`src/rtl/line_buf_writer.sv`:
```
// -----------------------------------------------------------------------------
// line_buf_writer
//
// Producer side of the 4-bank line-buffer ring feeding the scaler. Each input
// line is written into one bank starting at address 0; the bank rotates after
// every completed line. Completed lines are counted against reader releases so
// that a bank the reader still owns is never overwritten, and the upstream
// stream is stalled (in_ready low) while the ring is full.
//
// Optional feature (macro EDGE_PAD_EN):
//   When defined, every line gets one extra write at address LINE_LEN that
//   duplicates the last pixel, so the reader's x+1 tap at the right edge reads
//   valid data. Requires LINE_LEN <= 2**ADDR_W-2. When undefined, no pad write.
//
// Ports:
//   clk, rstn       clock (rising edge), asynchronous active-low reset
//   frame_start     1-cycle pulse; restarts the ring at bank 4'b0001
//   in_valid/in_data/in_ready
//                   pixel stream; a beat moves when in_valid & in_ready
//   ram_select      one-hot bank being written (never changes while wr_en=1)
//   wr_addr/wr_data/wr_en
//                   registered ring write port, 1 cycle after the accepted beat
//   line_done       1-cycle pulse after the last write of a line
//   lines_avail     completed, unreleased lines (0..3)
//   rd_ok           lines_avail >= 2
//   line_release    reader pulse freeing the oldest completed line
//   err_underflow   sticky; release seen with lines_avail == 0
//   state_dbg       current FSM state (debug observability)
//
// Handshake: in_valid/in_ready follow strict valid/ready rules. A beat is
// transferred on a rising edge where both are high; upstream holds in_data
// stable while in_valid is high and in_ready is low. in_ready is registered
// and never depends combinationally on in_valid.
// -----------------------------------------------------------------------------
module line_buf_writer #(
    parameter int DATA_W   = 16,
    parameter int ADDR_W   = 11,
    parameter int LINE_LEN = 1280
) (
    input  logic              clk,
    input  logic              rstn,
    input  logic              frame_start,
    input  logic              in_valid,
    input  logic [DATA_W-1:0] in_data,
    output logic              in_ready,
    output logic [3:0]        ram_select,
    output logic [ADDR_W-1:0] wr_addr,
    output logic [DATA_W-1:0] wr_data,
    output logic              wr_en,
    output logic              line_done,
    output logic [1:0]        lines_avail,
    output logic              rd_ok,
    input  logic              line_release,
    output logic              err_underflow,
    output logic [2:0]        state_dbg
);

    typedef enum logic [2:0] {
        S_IDLE      = 3'd0,
        S_WRITE     = 3'd1,
        S_LINE_END  = 3'd2,
        S_PAD_END   = 3'd3,
        S_WAIT_BANK = 3'd4
    } state_t;

    localparam logic [ADDR_W-1:0] LAST_IDX = ADDR_W'(LINE_LEN - 1);

`ifdef EDGE_PAD_EN
    localparam logic [ADDR_W-1:0] PAD_ADDR  = ADDR_W'(LINE_LEN);
    // The line is accounted for in the second end-of-line cycle.
    localparam state_t            FINAL_END = S_PAD_END;
`else
    localparam state_t            FINAL_END = S_LINE_END;
`endif

    state_t            state;
    logic [ADDR_W-1:0] pix_cnt;
    logic              beat;
    logic              line_complete;
    logic              underflow_hit;
    logic [1:0]        avail_next;

    assign beat          = in_valid & in_ready;
    assign line_complete = (state == FINAL_END);
    // A release coinciding with a completion is simply absorbed, never an error.
    assign underflow_hit = line_release & ~line_complete & (lines_avail == 2'd0);
    assign rd_ok         = (lines_avail >= 2'd2);
    assign state_dbg     = state;

    // Next line count: completion and release in the same cycle cancel out.
    always_comb begin
        avail_next = lines_avail;
        case ({line_complete, line_release})
            2'b10: if (lines_avail != 2'd3) avail_next = lines_avail + 2'd1;
            2'b01: if (lines_avail != 2'd0) avail_next = lines_avail - 2'd1;
            default: avail_next = lines_avail;
        endcase
    end

    always_ff @(posedge clk or negedge rstn) begin
        if (!rstn) begin
            state         <= S_IDLE;
            pix_cnt       <= '0;
            ram_select    <= 4'b0001;
            wr_addr       <= '0;
            wr_data       <= '0;
            wr_en         <= 1'b0;
            in_ready      <= 1'b0;
            line_done     <= 1'b0;
            lines_avail   <= 2'd0;
            err_underflow <= 1'b0;
        end else begin
            err_underflow <= err_underflow | underflow_hit;
            wr_en         <= 1'b0;
            line_done     <= 1'b0;

            if (frame_start) begin
                // Restart the ring; any partial line is abandoned.
                state       <= S_WRITE;
                in_ready    <= 1'b1;
                ram_select  <= 4'b0001;
                pix_cnt     <= '0;
                lines_avail <= 2'd0;
            end else begin
                lines_avail <= avail_next;

                case (state)
                    S_IDLE: in_ready <= 1'b0;

                    S_WRITE: begin
                        if (beat) begin
                            wr_en   <= 1'b1;
                            wr_addr <= pix_cnt;
                            wr_data <= in_data;
                            if (pix_cnt == LAST_IDX) begin
                                state    <= S_LINE_END;
                                in_ready <= 1'b0;
                            end else begin
                                pix_cnt <= pix_cnt + ADDR_W'(1);
                            end
                        end
                    end

                    S_LINE_END: begin
`ifdef EDGE_PAD_EN
                        // wr_data still holds the last pixel of the line.
                        wr_en   <= 1'b1;
                        wr_addr <= PAD_ADDR;
                        state   <= S_PAD_END;
`endif
                    end

                    S_PAD_END: ;

                    S_WAIT_BANK: begin
                        if (lines_avail <= 2'd2) begin
                            state    <= S_WRITE;
                            in_ready <= 1'b1;
                        end
                    end

                    default: begin
                        state    <= S_IDLE;
                        in_ready <= 1'b0;
                    end
                endcase

                // Close the line: rotate only after its last write has been
                // issued, so ram_select is steady under every wr_en.
                if (line_complete) begin
                    line_done  <= 1'b1;
                    ram_select <= {ram_select[2:0], ram_select[3]};
                    pix_cnt    <= '0;
                    if (avail_next <= 2'd2) begin
                        state    <= S_WRITE;
                        in_ready <= 1'b1;
                    end else begin
                        state    <= S_WAIT_BANK;
                        in_ready <= 1'b0;
                    end
                end
            end
        end
    end

endmodule
```
`config.mk`:
```
export PLATFORM = asap7
export DESIGN_NAME = line_buf_writer
export DESIGN_NICKNAME = d
export VERILOG_FILES = /design/src/rtl/line_buf_writer.sv
export SDC_FILE = /design/constraint.sdc
export NUM_CORES = 1
export LEC_CHECK = 0
export ABC_AREA = 1
export BUFFER_PORTS_ARGS = -buffer_cell BUFx4_ASAP7_75t_R
export CORE_MARGIN = 2.5
export CORE_UTILIZATION = 30
export CORNER = BC
export CTS_CLUSTER_SIZE = 25
export DETAILED_ROUTE_END_ITERATION = 8
export PLACE_DENSITY = 0.57
export RECOVER_POWER = 50
export SLEW_MARGIN = 20
export SYNTH_ARGS = -nofsm -noshare
export SYNTH_HDL_FRONTEND = slang
export SYNTH_SLANG_ARGS = --single-unit
```
`constraint.sdc`:
```
# times in ps, capacitances in fF
create_clock -name clk -period 470 [get_ports clk]
set_input_delay 94 -clock clk [delete_from_list [all_inputs] [get_ports clk]]
set_output_delay 94 -clock clk [all_outputs]
set_load 3 [all_outputs]
```
==> impl_metrics.yaml, run 1 <==
outcome:
  outcome: "complete, no violations"
min_path:
  min_to: "ram_select[0]"
  hold_class: "register to register"
  worstHoldStart: "ram_select[0]"
  min_path_cells: 1
floorplanning:
  io_pins: 62
  die_w_um: 16.4
  dieArea_um2: 269
  die_h_um: 16.4
  fp-row-count: 41
  core-area_um2: 126
  initial_core_util_pct: 31.1
setup_path:
  cp.arrival_ps: 158
  cp_data_required_time_ps: 376
  worst-path-buf-inv: 2
  critical_path_class: "register to primary output"
  cp_slowest_stage_delay_ps: 56
  cp_slowest_cell: "DFFASRHQNx1"
  ff2ff_setup_slack_ps: 234
  r2r_end: "in_ready"
  cp_max_fo: 5
  cp-end-kind: "primary output"
  critPathLaunchType: "register"
  crit_family: "buffers and inverters"
  path_cells: "INVx1, BUFx4"
  rr_worst_depth: 6
  reg2reg_from: "state_dbg[2]"
power:
  ir_worst_vdd_mv: 3.33
  combPwrFrac_pct: 49.1
  p_int_w: 0.000345
  p_sw_w: 0.000242
  powerDensity_nw_per_um2: 11900
  p_total_w: 0.000586
  switching_share_pct: 41.2
  pwr-share-seq_pct: 35.2
  power_frac_clock_pct: 15.7
  p_leak_nw: 23.3
synthesis:
  yosys_register_bits: 51
  synth_area_um2: 39.1
  yosysTopAreaCellShare_pct: 49.5
  synth_xor_area_share_pct: 0.821
  synth_top_cell_by_area: "DFFASRHQNx1"
  synth_compound_area_share_pct: 16.3
  avgSynthCellArea_um2: 0.145
  yosysWarnings: 1
  synthTopCellsByArea: "DFFASRHQNx1, AO21x1, INVx1, AND3x1, NOR2x1"
  synthAdderAreaFrac_pct: 0
  synth_cell_type_count: 34
  yosysSeqAreaShare_pct: 49.5
  synth-simple-area-share_pct: 22.6
  synth_comb_area_leader: "simple AND/OR/NAND/NOR gates"
  netlist_instances: 270
global_routing:
  first_global_vias: 2488
  track_usage_pct: 3.67
  grt_pass1_wl_mm: 1.27
  grt_overflow: 0
  grt_max_degree: 52
cells_and_area:
  final_cell_mix: "BUFx4, INVx1, DFFASRHQNx1, TIEHIx1, AO21x1"
  final_cell_count_no_fill: 461
  num_antenna_cells: 0
  layout_commonest_cell: "BUFx4"
  drive_gt1_share_pct: 28.2
  syn2layout_area_growth_pct: 26.3
  nets: 399
sta:
  final_max_slew_viol_count: 0
  min_period_ps: 252
  timing.hold.ws_ps: 38.9
  rsz0062_at_grt: "false"
  setup_violations: 0
  fin_ws_ps: 218
  max_slew.worst_pin.slew_ps: 168
  tns_ps: 0
  max_freq_ghz: 3.96
  finalHoldViolCount: 0
  slew_headroom_pct: 47.7
  period_share_pct: 53.7
  finClkSkew_ps: 3.90
placed_design:
  place_inst: 453
  port-buffer-count: 61
  place_ws_ps: 183
  place.gp.congestion: 0.523
  hpwlAfterDp_um: 629
clock_network:
  insertion_delay_ps: 45
  cts_tree: "built"
  path_clk_slew_ps: 23
  postCtsResizedCells: 0
  cts_buffers: 5
  root_buffer: "BUFx4"
  cts_hold_buffers: 0
  clock-sinks: 51
  cts_setup_buffers: 0
  h-tree-depth: 2
  cts.path.max_buffers: 2
detailed_routing:
  post_drt_via_cell_ratio: 5.42
  routed_wl_um: 795
  drtAntennaViolNets: 0
  drcViolationCount: 0
  vias: 2498
  drt-initial-drc-count: 41
  wl_per_cell_um: 1.72
  firstDrtPassIters: 2
flow_run:
  maxCapViolations: 0
## sequential cells by signal, indices dropped and copies added, names as in the netlist
signal,count
err_underflow,1
lines_avail,2
wr_data,16
pix_cnt,11
ram_select,4
wr_en,1
wr_addr,11
state_dbg,3
line_done,1
in_ready,1
## Yosys cell counts
cell,number
NAND2x1,9
AND3x1,25
NAND3x2,1
OAI22x1,1
AO22x1,3
NOR3x2,1
TIEHIx1,1
OAI21x1,8
AO21x1,30
BUFx3,1
OA21x2,3
NOR2x2,4
INVx3,1
XOR2x2,2
INVx5,1
BUFx12f,1
NOR2x1,24
AO31x2,1
AOI22x1,1
BUFx4f,1
NOR3x1,2
BUFx6f,5
DFFASRHQNx1,51
AND2x4,1
AND2x2,11
INVx4,3
BUFx2,2
NAND2x2,5
AO21x2,4
INVx2,3
INVx1,51
NAND3x1,2
AOI21x1,10
OR2x4,1
## metrics by stage
step	util, %	area [um2]
3_5_place_dp	38.7	48.5
4_1_cts	39.5	49.6
2_1_floorplan	-	41.3
6_report	39.3	49.4
5_1_grt	39.3	49.4
3_3_place_gp	38.7	48.5
## layout make-up
class,instances,area (um2)
timing repair buffer,61,6.20
tap,82,2.39
multi-input combinational,149,15.3
inverter,59,2.83
tie,51,2.23
clock inverter,3,0.525
fill,657,76.2
sequential,51,19.3
clock buffer,5,0.510
## cells by family (layout without fill, tap and decap cells)
family,after synthesis,after routing
simple gates,86,86
buf+inv,69,128
compound gates,61,61
flops,51,51
xor+xnor,2,2
other cells,1,51
## worst max-delay path by stage
| stage | startpoint | cells after the start | end |
|---|---|---|---|
| after floorplan | in_valid | 7 | pix_cnt[10] |
| after global placement | in_valid | 6 | wr_addr[7] |
| after detailed placement | in_valid | 6 | wr_addr[1] |
| after CTS | lines_avail[1] | 2 | lines_avail[1] |
| after global routing | state_dbg[1] | 2 | state_dbg[1] |
| final | state_dbg[1] | 2 | state_dbg[1] |
## metal layers
layer	routed length (um)	part of all wire, %	global-route usage, %
M2	315	40	7.94
M6	0	0	0
M5	41	5.2	1.09
M3	346	44	6.80
M7	0	0	0
M4	91	11	2.23
## power by group through the flow
stage | logic [W] | registers, W | clock network [W]
after global placement | 0.000292 | 0.000211 | 0
after detailed placement | 0.000293 | 0.000211 | 0
final | 0.000288 | 0.000206 | 0.0000918
after floorplan | 0.000211 | 0.000209 | 0
after CTS | 0.000294 | 0.000207 | 0.0000944
after global routing | 0.000304 | 0.000209 | 0.0000981
No activity file was read; power rests on OpenSTA's default activity.
==> inputs of run 2 (changes only) <==
- ABC_AREA: 1 -> 0
- PLACE_DENSITY: 0.57 -> 0.58
- clock period: 470 -> 240 ps (I/O delays scaled with it)
==> run 2 against run 1 <==
Net effect: register-to-register slack worse by 210 ps; sequential power is 120% higher; critical path type is now register to register; largest power group unchanged; worst setup slack worse by 200 ps; critical path depth grew 4; non-clock buffer count is 10 higher; sequential share of layout area grew 1.4 points; flip-flop and latch count stayed put; area after synthesis decreased by 7.4%; clock-buffer cell count unchanged; wire length shrank 2.1%; critical endpoint is now pix_cnt[6]; first-iteration DRC count is 56% higher; clock skew is 0.32 ps lower.
==> impl_metrics.yaml, run 2 <==
cells_and_area:
  final_area_um2: 47.7
  largest_register_ffs: 16
  syn2layout_area_growth_pct: 31.7
  top_register: "wr_data"
  layout_commonest_cell: "BUFx4"
  nets: 392
  num_antenna_cells: 0
  final_cell_mix: "BUFx4, DFFASRHQNx1, TIEHIx1"
  drive_gt1_share_pct: 35.5
  top_regs: "wr_data: 16 flops, pix_cnt: 11 flops, wr_addr: 11 flops"
  n_fill_cell: 631
clock_network:
  cts_tree: "built"
  cts_hold_buffers: 0
  postCtsResizedCells: 0
  h-tree-depth: 2
  insertion_delay_ps: 45
  clock-sinks: 51
  path_clk_slew_ps: 22
  cts.path.max_buffers: 2
  root_buffer: "BUFx4"
  cts_buffers: 5
  cts_setup_buffers: 0
sta:
  max_slew.worst_pin.slew_ps: 177
  rsz0062_at_grt: "false"
  slew_headroom_pct: 44.8
  min_period_ps: 218
  finClkSkew_ps: 3.58
  tns_ps: 0
  fin_ws_ps: 22.1
  final_max_slew_viol_count: 0
  period_share_pct: 90.8
  max_freq_ghz: 4.59
  setup_violations: 0
  finalHoldViolCount: 0
global_routing:
  grt_pass1_wl_mm: 1.23
  grt.m2_usage_pct: 9.12
  first_global_vias: 2280
  grt_busiest_layer: "M2"
  grt_util_m3_pct: 5.51
  track_usage_pct: 3.65
  grt_max_degree: 52
  grt_util_m4_pct: 2.39
  grt_overflow: 0
setup_path:
  cp_slowest_stage_delay_ps: 55
  cp_data_required_time_ps: 273
  cp.arrival_ps: 250
  crit_family: "simple AND/OR/NAND/NOR gates"
  critPathLaunchType: "register"
  worst-path-buf-inv: 1
  critical_path_class: "register to register"
  path_cells: "NAND2x1, OR4x1, BUFx3, OR4x1, OR5x1, NAND2x1"
  cp-end-kind: "register"
  cp_max_fo: 9
  cp_slowest_cell: "DFFASRHQNx1"
min_path:
  hold_class: "input pin to register"
placed_design:
  placed_area_um2: 46.8
  port-buffer-count: 61
  place_ws_ps: 23.3
  place.gp.congestion: 0.510
  hpwlAfterDp_um: 602
floorplanning:
  dieArea_um2: 255
  die_w_um: 16.0
  die_h_um: 16.0
  core-area_um2: 115
  fp-row-count: 39
  io_pins: 62
  initial_core_util_pct: 31.5
detailed_routing:
  firstDrtPassIters: 3
  drt-initial-drc-count: 64
  post_drt_via_cell_ratio: 5.66
  drcViolationCount: 0
  routed_wl_um: 778
  vias: 2548
  drtAntennaViolNets: 0
  wl_per_cell_um: 1.73
power:
  ir_worst_vdd_mv: 8.59
  p_total_w: 0.00127
  p_leak_nw: 23.3
  powerDensity_nw_per_um2: 26700
synthesis:
  synth_most_common_cell: "DFFASRHQNx1"
  async_flop_share_pct: 100
  synthAdderAreaFrac_pct: 0
  synth_top_cell_by_area: "DFFASRHQNx1"
  synthTopCellsByArea: "DFFASRHQNx1, AO21x1, INVx1, AND2x2, NAND2x1"
  netlist_instances: 256
  synth_comb_area_leader: "simple AND/OR/NAND/NOR gates"
  synth_compound_area_share_pct: 17.9
  synth_cell_type_count: 24
  yosys_most_used_dff: "DFFASRHQNx1"
  yosys_register_bits: 51
  synth_xor_area_share_pct: 0.443
  avgSynthCellArea_um2: 0.141
  yosys-top-cells-count: "DFFASRHQNx1, INVx1, AO21x1, AND2x2, NAND2x1"
  yosysTopAreaCellShare_pct: 53.4
  yosysSeqAreaShare_pct: 53.4
  yosysWarnings: 1
  synth-simple-area-share_pct: 19.1
  synth_area_um2: 36.2
outcome:
  outcome: "complete, no violations"
flow_run:
  maxCapViolations: 0
## run 2: power by group
group | switching, W | leakage [nW] | internal, W
combinational | 0.000321 | 17.1 | 0.000322
clock | 0.000113 | 0.589 | 0.0000596
sequential | 0.0000396 | 5.62 | 0.000417
## run 2: cell type report
class,instances,area [um2],share of cell area [%]
Inverter,50,2.20,4.62
Sequential cell,51,19.3,40.6
Tap cell,78,2.27,4.77
Clock buffer,5,0.510,1.07
Multi-Input combinational cell,141,13.6,28.4
Timing Repair Buffer,71,7.09,14.9
Tie cell,51,2.23,4.68
Clock inverter,3,0.481,1.01
## run 2: logic make-up (layout without fill, tap and decap cells)
family          after synthesis  count (layout)
compound gates               63              63
xor+xnor                      1               1
buf+inv                      63             129
flops                        51              51
other cells                   1              51
simple gates                 77              77
## run 2: path summary, 6_finish.rpt
check / startpoint / to / slack [ps] / depth (start not counted)
worst min-delay path: frame_start / lines_avail[1] / 20 / 2
max in group asynchronous: rstn / ram_select[0] / 137 / 1
worst max-delay path: state_dbg[1] / pix_cnt[6] / 22 / 6
min in group asynchronous: rstn / wr_en / 30 / 1
worst max register to register: state_dbg[1] / pix_cnt[6] / 22 / 6
worst min register to register: wr_data[12] / wr_data[12] / 48 / 2
## run 2: per-layer routing
| layer | vias to the layer above | wire length [um] |
|---|---|---|
| M3 | 118 | 300 |
| M4 | 28 | 94 |
| M5 | 0 | 34 |
| M7 | - | 0 |
| M6 | 0 | 0 |
| M2 | 1400 | 350 |
| M1 | 1002 | - |
## run 2: metrics by stage
step	cells	hold WS [ps]	util [%]
finish	450	19.9	41.5
global route	450	19.4	41.5
CTS	450	18.2	41.6
detailed placement	442	47.5	40.7
global placement	442	47.5	40.7
floorplan	306	22.2	-
==> inputs of run 3 (changes only) <==
==> constraint.sdc (replaced) <==
# times in ps, capacitances in fF
create_clock -name clk -period 240 [get_ports clk]
set_input_delay 12 -clock clk [delete_from_list [all_inputs] [get_ports clk]]
set_output_delay 12 -clock clk [all_outputs]
set_load 3 [all_outputs]
==> run 3 against run 2 <==
Net effect: wire length grew 3.1%; clock-buffer cell count did not move; cell count rose by 5.1%; utilization increased by 1.3 points; via count increased by 4.8%; first-iteration DRC count up 13%; sequential power about the same; total power rose by 0.93%; flip-flop and latch count did not move; non-clock buffer count increased by 23; critical path depth is the same; worst hold slack got worse by 18 ps; critical endpoint unchanged.
==> impl_metrics.yaml, run 3 (same netlist as run 2, synthesis figures left out) <==
outcome:
  outcome: "complete, no violations"
sta:
  finalHoldViolCount: 0
  period_share_pct: 91.3
  min_period_ps: 219
  tns_ps: 0
  finClkSkew_ps: 3.69
  setup_violations: 0
  max_freq_ghz: 4.56
  rsz0062_at_grt: "false"
  max_slew.worst_pin.slew_ps: 140
  final_max_slew_viol_count: 0
  timing.hold.ws_ps: 2.04
  slew_headroom_pct: 56.3
floorplanning:
  fp-row-count: 39
  die_w_um: 16.0
  core-area_um2: 115
  initial_core_util_pct: 31.5
  die_h_um: 16.0
  io_pins: 62
  dieArea_um2: 255
detailed_routing:
  drtAntennaViolNets: 0
  post_drt_via_cell_ratio: 5.64
  firstDrtPassIters: 3
  routed_wl_um: 802
  drt-m2-wl_um: 347
  wl_m3_um: 324
  m4_length_um: 98
  vias: 2670
  drcViolationCount: 0
  wl_per_cell_um: 1.70
  drt-initial-drc-count: 72
setup_path:
  critPathLaunchType: "register"
  cp-end-kind: "register"
  path_cells: "NAND2x1, OR4x1, BUFx3, OR4x1, OR5x1, NAND2x1"
  cp_data_required_time_ps: 273
  cp.arrival_ps: 252
  critical_path_class: "register to register"
  crit_family: "simple AND/OR/NAND/NOR gates"
  rr_worst_depth: 6
  cp_slowest_cell: "DFFASRHQNx1"
  cp_slowest_stage_delay_ps: 55
  reg2reg_from: "state_dbg[1]"
  worst-path-buf-inv: 1
  r2r_end: "pix_cnt[6]"
  ff2ff_setup_slack_ps: 21
  cp_max_fo: 9
global_routing:
  grt_pass1_wl_mm: 1.25
  first_global_vias: 2397
  grt_overflow: 0
  track_usage_pct: 3.68
  grt_max_degree: 43
clock_network:
  h-tree-depth: 2
  cts.path.max_buffers: 2
  clock-sinks: 51
  insertion_delay_ps: 45
  cts_tree: "built"
  cts_buffers: 5
  root_buffer: "BUFx4"
  path_clk_slew_ps: 22
  cts_setup_buffers: 0
cells_and_area:
  final_cell_mix: "BUFx4, DFFASRHQNx1, TIEHIx1"
  top_regs: "wr_data: 16 flops, pix_cnt: 11 flops, wr_addr: 11 flops"
  nets: 415
  final_cell_count_no_fill: 473
  largest_register_ffs: 16
  drive_gt1_share_pct: 39.5
  layout_commonest_cell: "BUFx4"
  top_register: "wr_data"
  syn2layout_area_growth_pct: 35.9
  n_fill_cell: 598
  num_antenna_cells: 0
power:
  p_leak_nw: 24.3
  powerDensity_nw_per_um2: 26100
  ir_worst_vdd_mv: 8.78
  p_total_w: 0.00128
placed_design:
  place_inst: 441
  port-buffer-count: 61
  hpwlAfterDp_um: 600
  place.gp.congestion: 0.510
flow_run:
  maxCapViolations: 0
min_path:
  hold_class: "input pin to asynchronous set/reset pin"
[run 3: worst max path at each step]
stage / start / endpoint / slack (ps) / depth (start not counted)
3_5_place_dp: state_dbg[1] / pix_cnt[6] / 26 / 6
2_1_floorplan: state_dbg[1] / pix_cnt[6] / 36 / 6
3_3_place_gp: state_dbg[1] / pix_cnt[6] / 29 / 6
4_1_cts: state_dbg[1] / pix_cnt[6] / 23 / 6
6_report: state_dbg[1] / pix_cnt[6] / 21 / 6
5_1_grt: state_dbg[1] / pix_cnt[6] / 18 / 6
[run 3: tightest hold or removal path: stages]
cell and delay [ps]:
BUFx2 10, BUFx2 11, BUFx2 11, BUFx2 22
[run 3: power breakdown]
group	internal, W	switching, W	leakage [nW]
Combinational	0.000331	0.000323	18.1
Clock	0.0000599	0.000112	0.593
Sequential	0.000417	0.0000405	5.62
[run 3: through the flow]
step / instance area, um2 / worst slack (ps) / utilization, %
2_1_floorplan: 38.4 / 36.0 / -
3_3_place_gp: 46.7 / 28.8 / 40.6
3_5_place_dp: 46.7 / 25.9 / 40.6
4_1_cts: 49.2 / 23.4 / 42.9
5_1_grt: 49.2 / 17.8 / 42.8
6_report: 49.2 / 20.9 / 42.8
[run 3: final cells by class]
| class | count | area (um2) | area share (%) |
|---|---|---|---|
| well taps | 78 | 2.27 | 4.62 |
| repair buffers | 94 | 8.79 | 17.9 |
| inverters | 50 | 2.22 | 4.51 |
| clock inverters | 3 | 0.277 | 0.563 |
| clock buffers | 5 | 0.510 | 1.04 |
| tie cells | 51 | 2.23 | 4.53 |
| flip-flops and latches | 51 | 19.3 | 39.3 |
| multi-input cells | 141 | 13.6 | 27.6 |
[run 3: per-layer routing]
layer  vias up  part of all wire (%)  track usage [%]
M5           0                   4.0             1.15
M7           -                     0                0
M2        1474                    43             9.04
M6           0                     0                0
M4          24                    12             2.31
M1        1048                     -                -
M3         124                    40             5.77
[run 3: repair_timing]
| item | 4_1_cts | 5_1_grt |
|---|---|---|
| hold buffers | 24 | 0 |
| endpoints found under the hold margin | 71 | 0 |
| gates resized for setup | 0 | 0 |
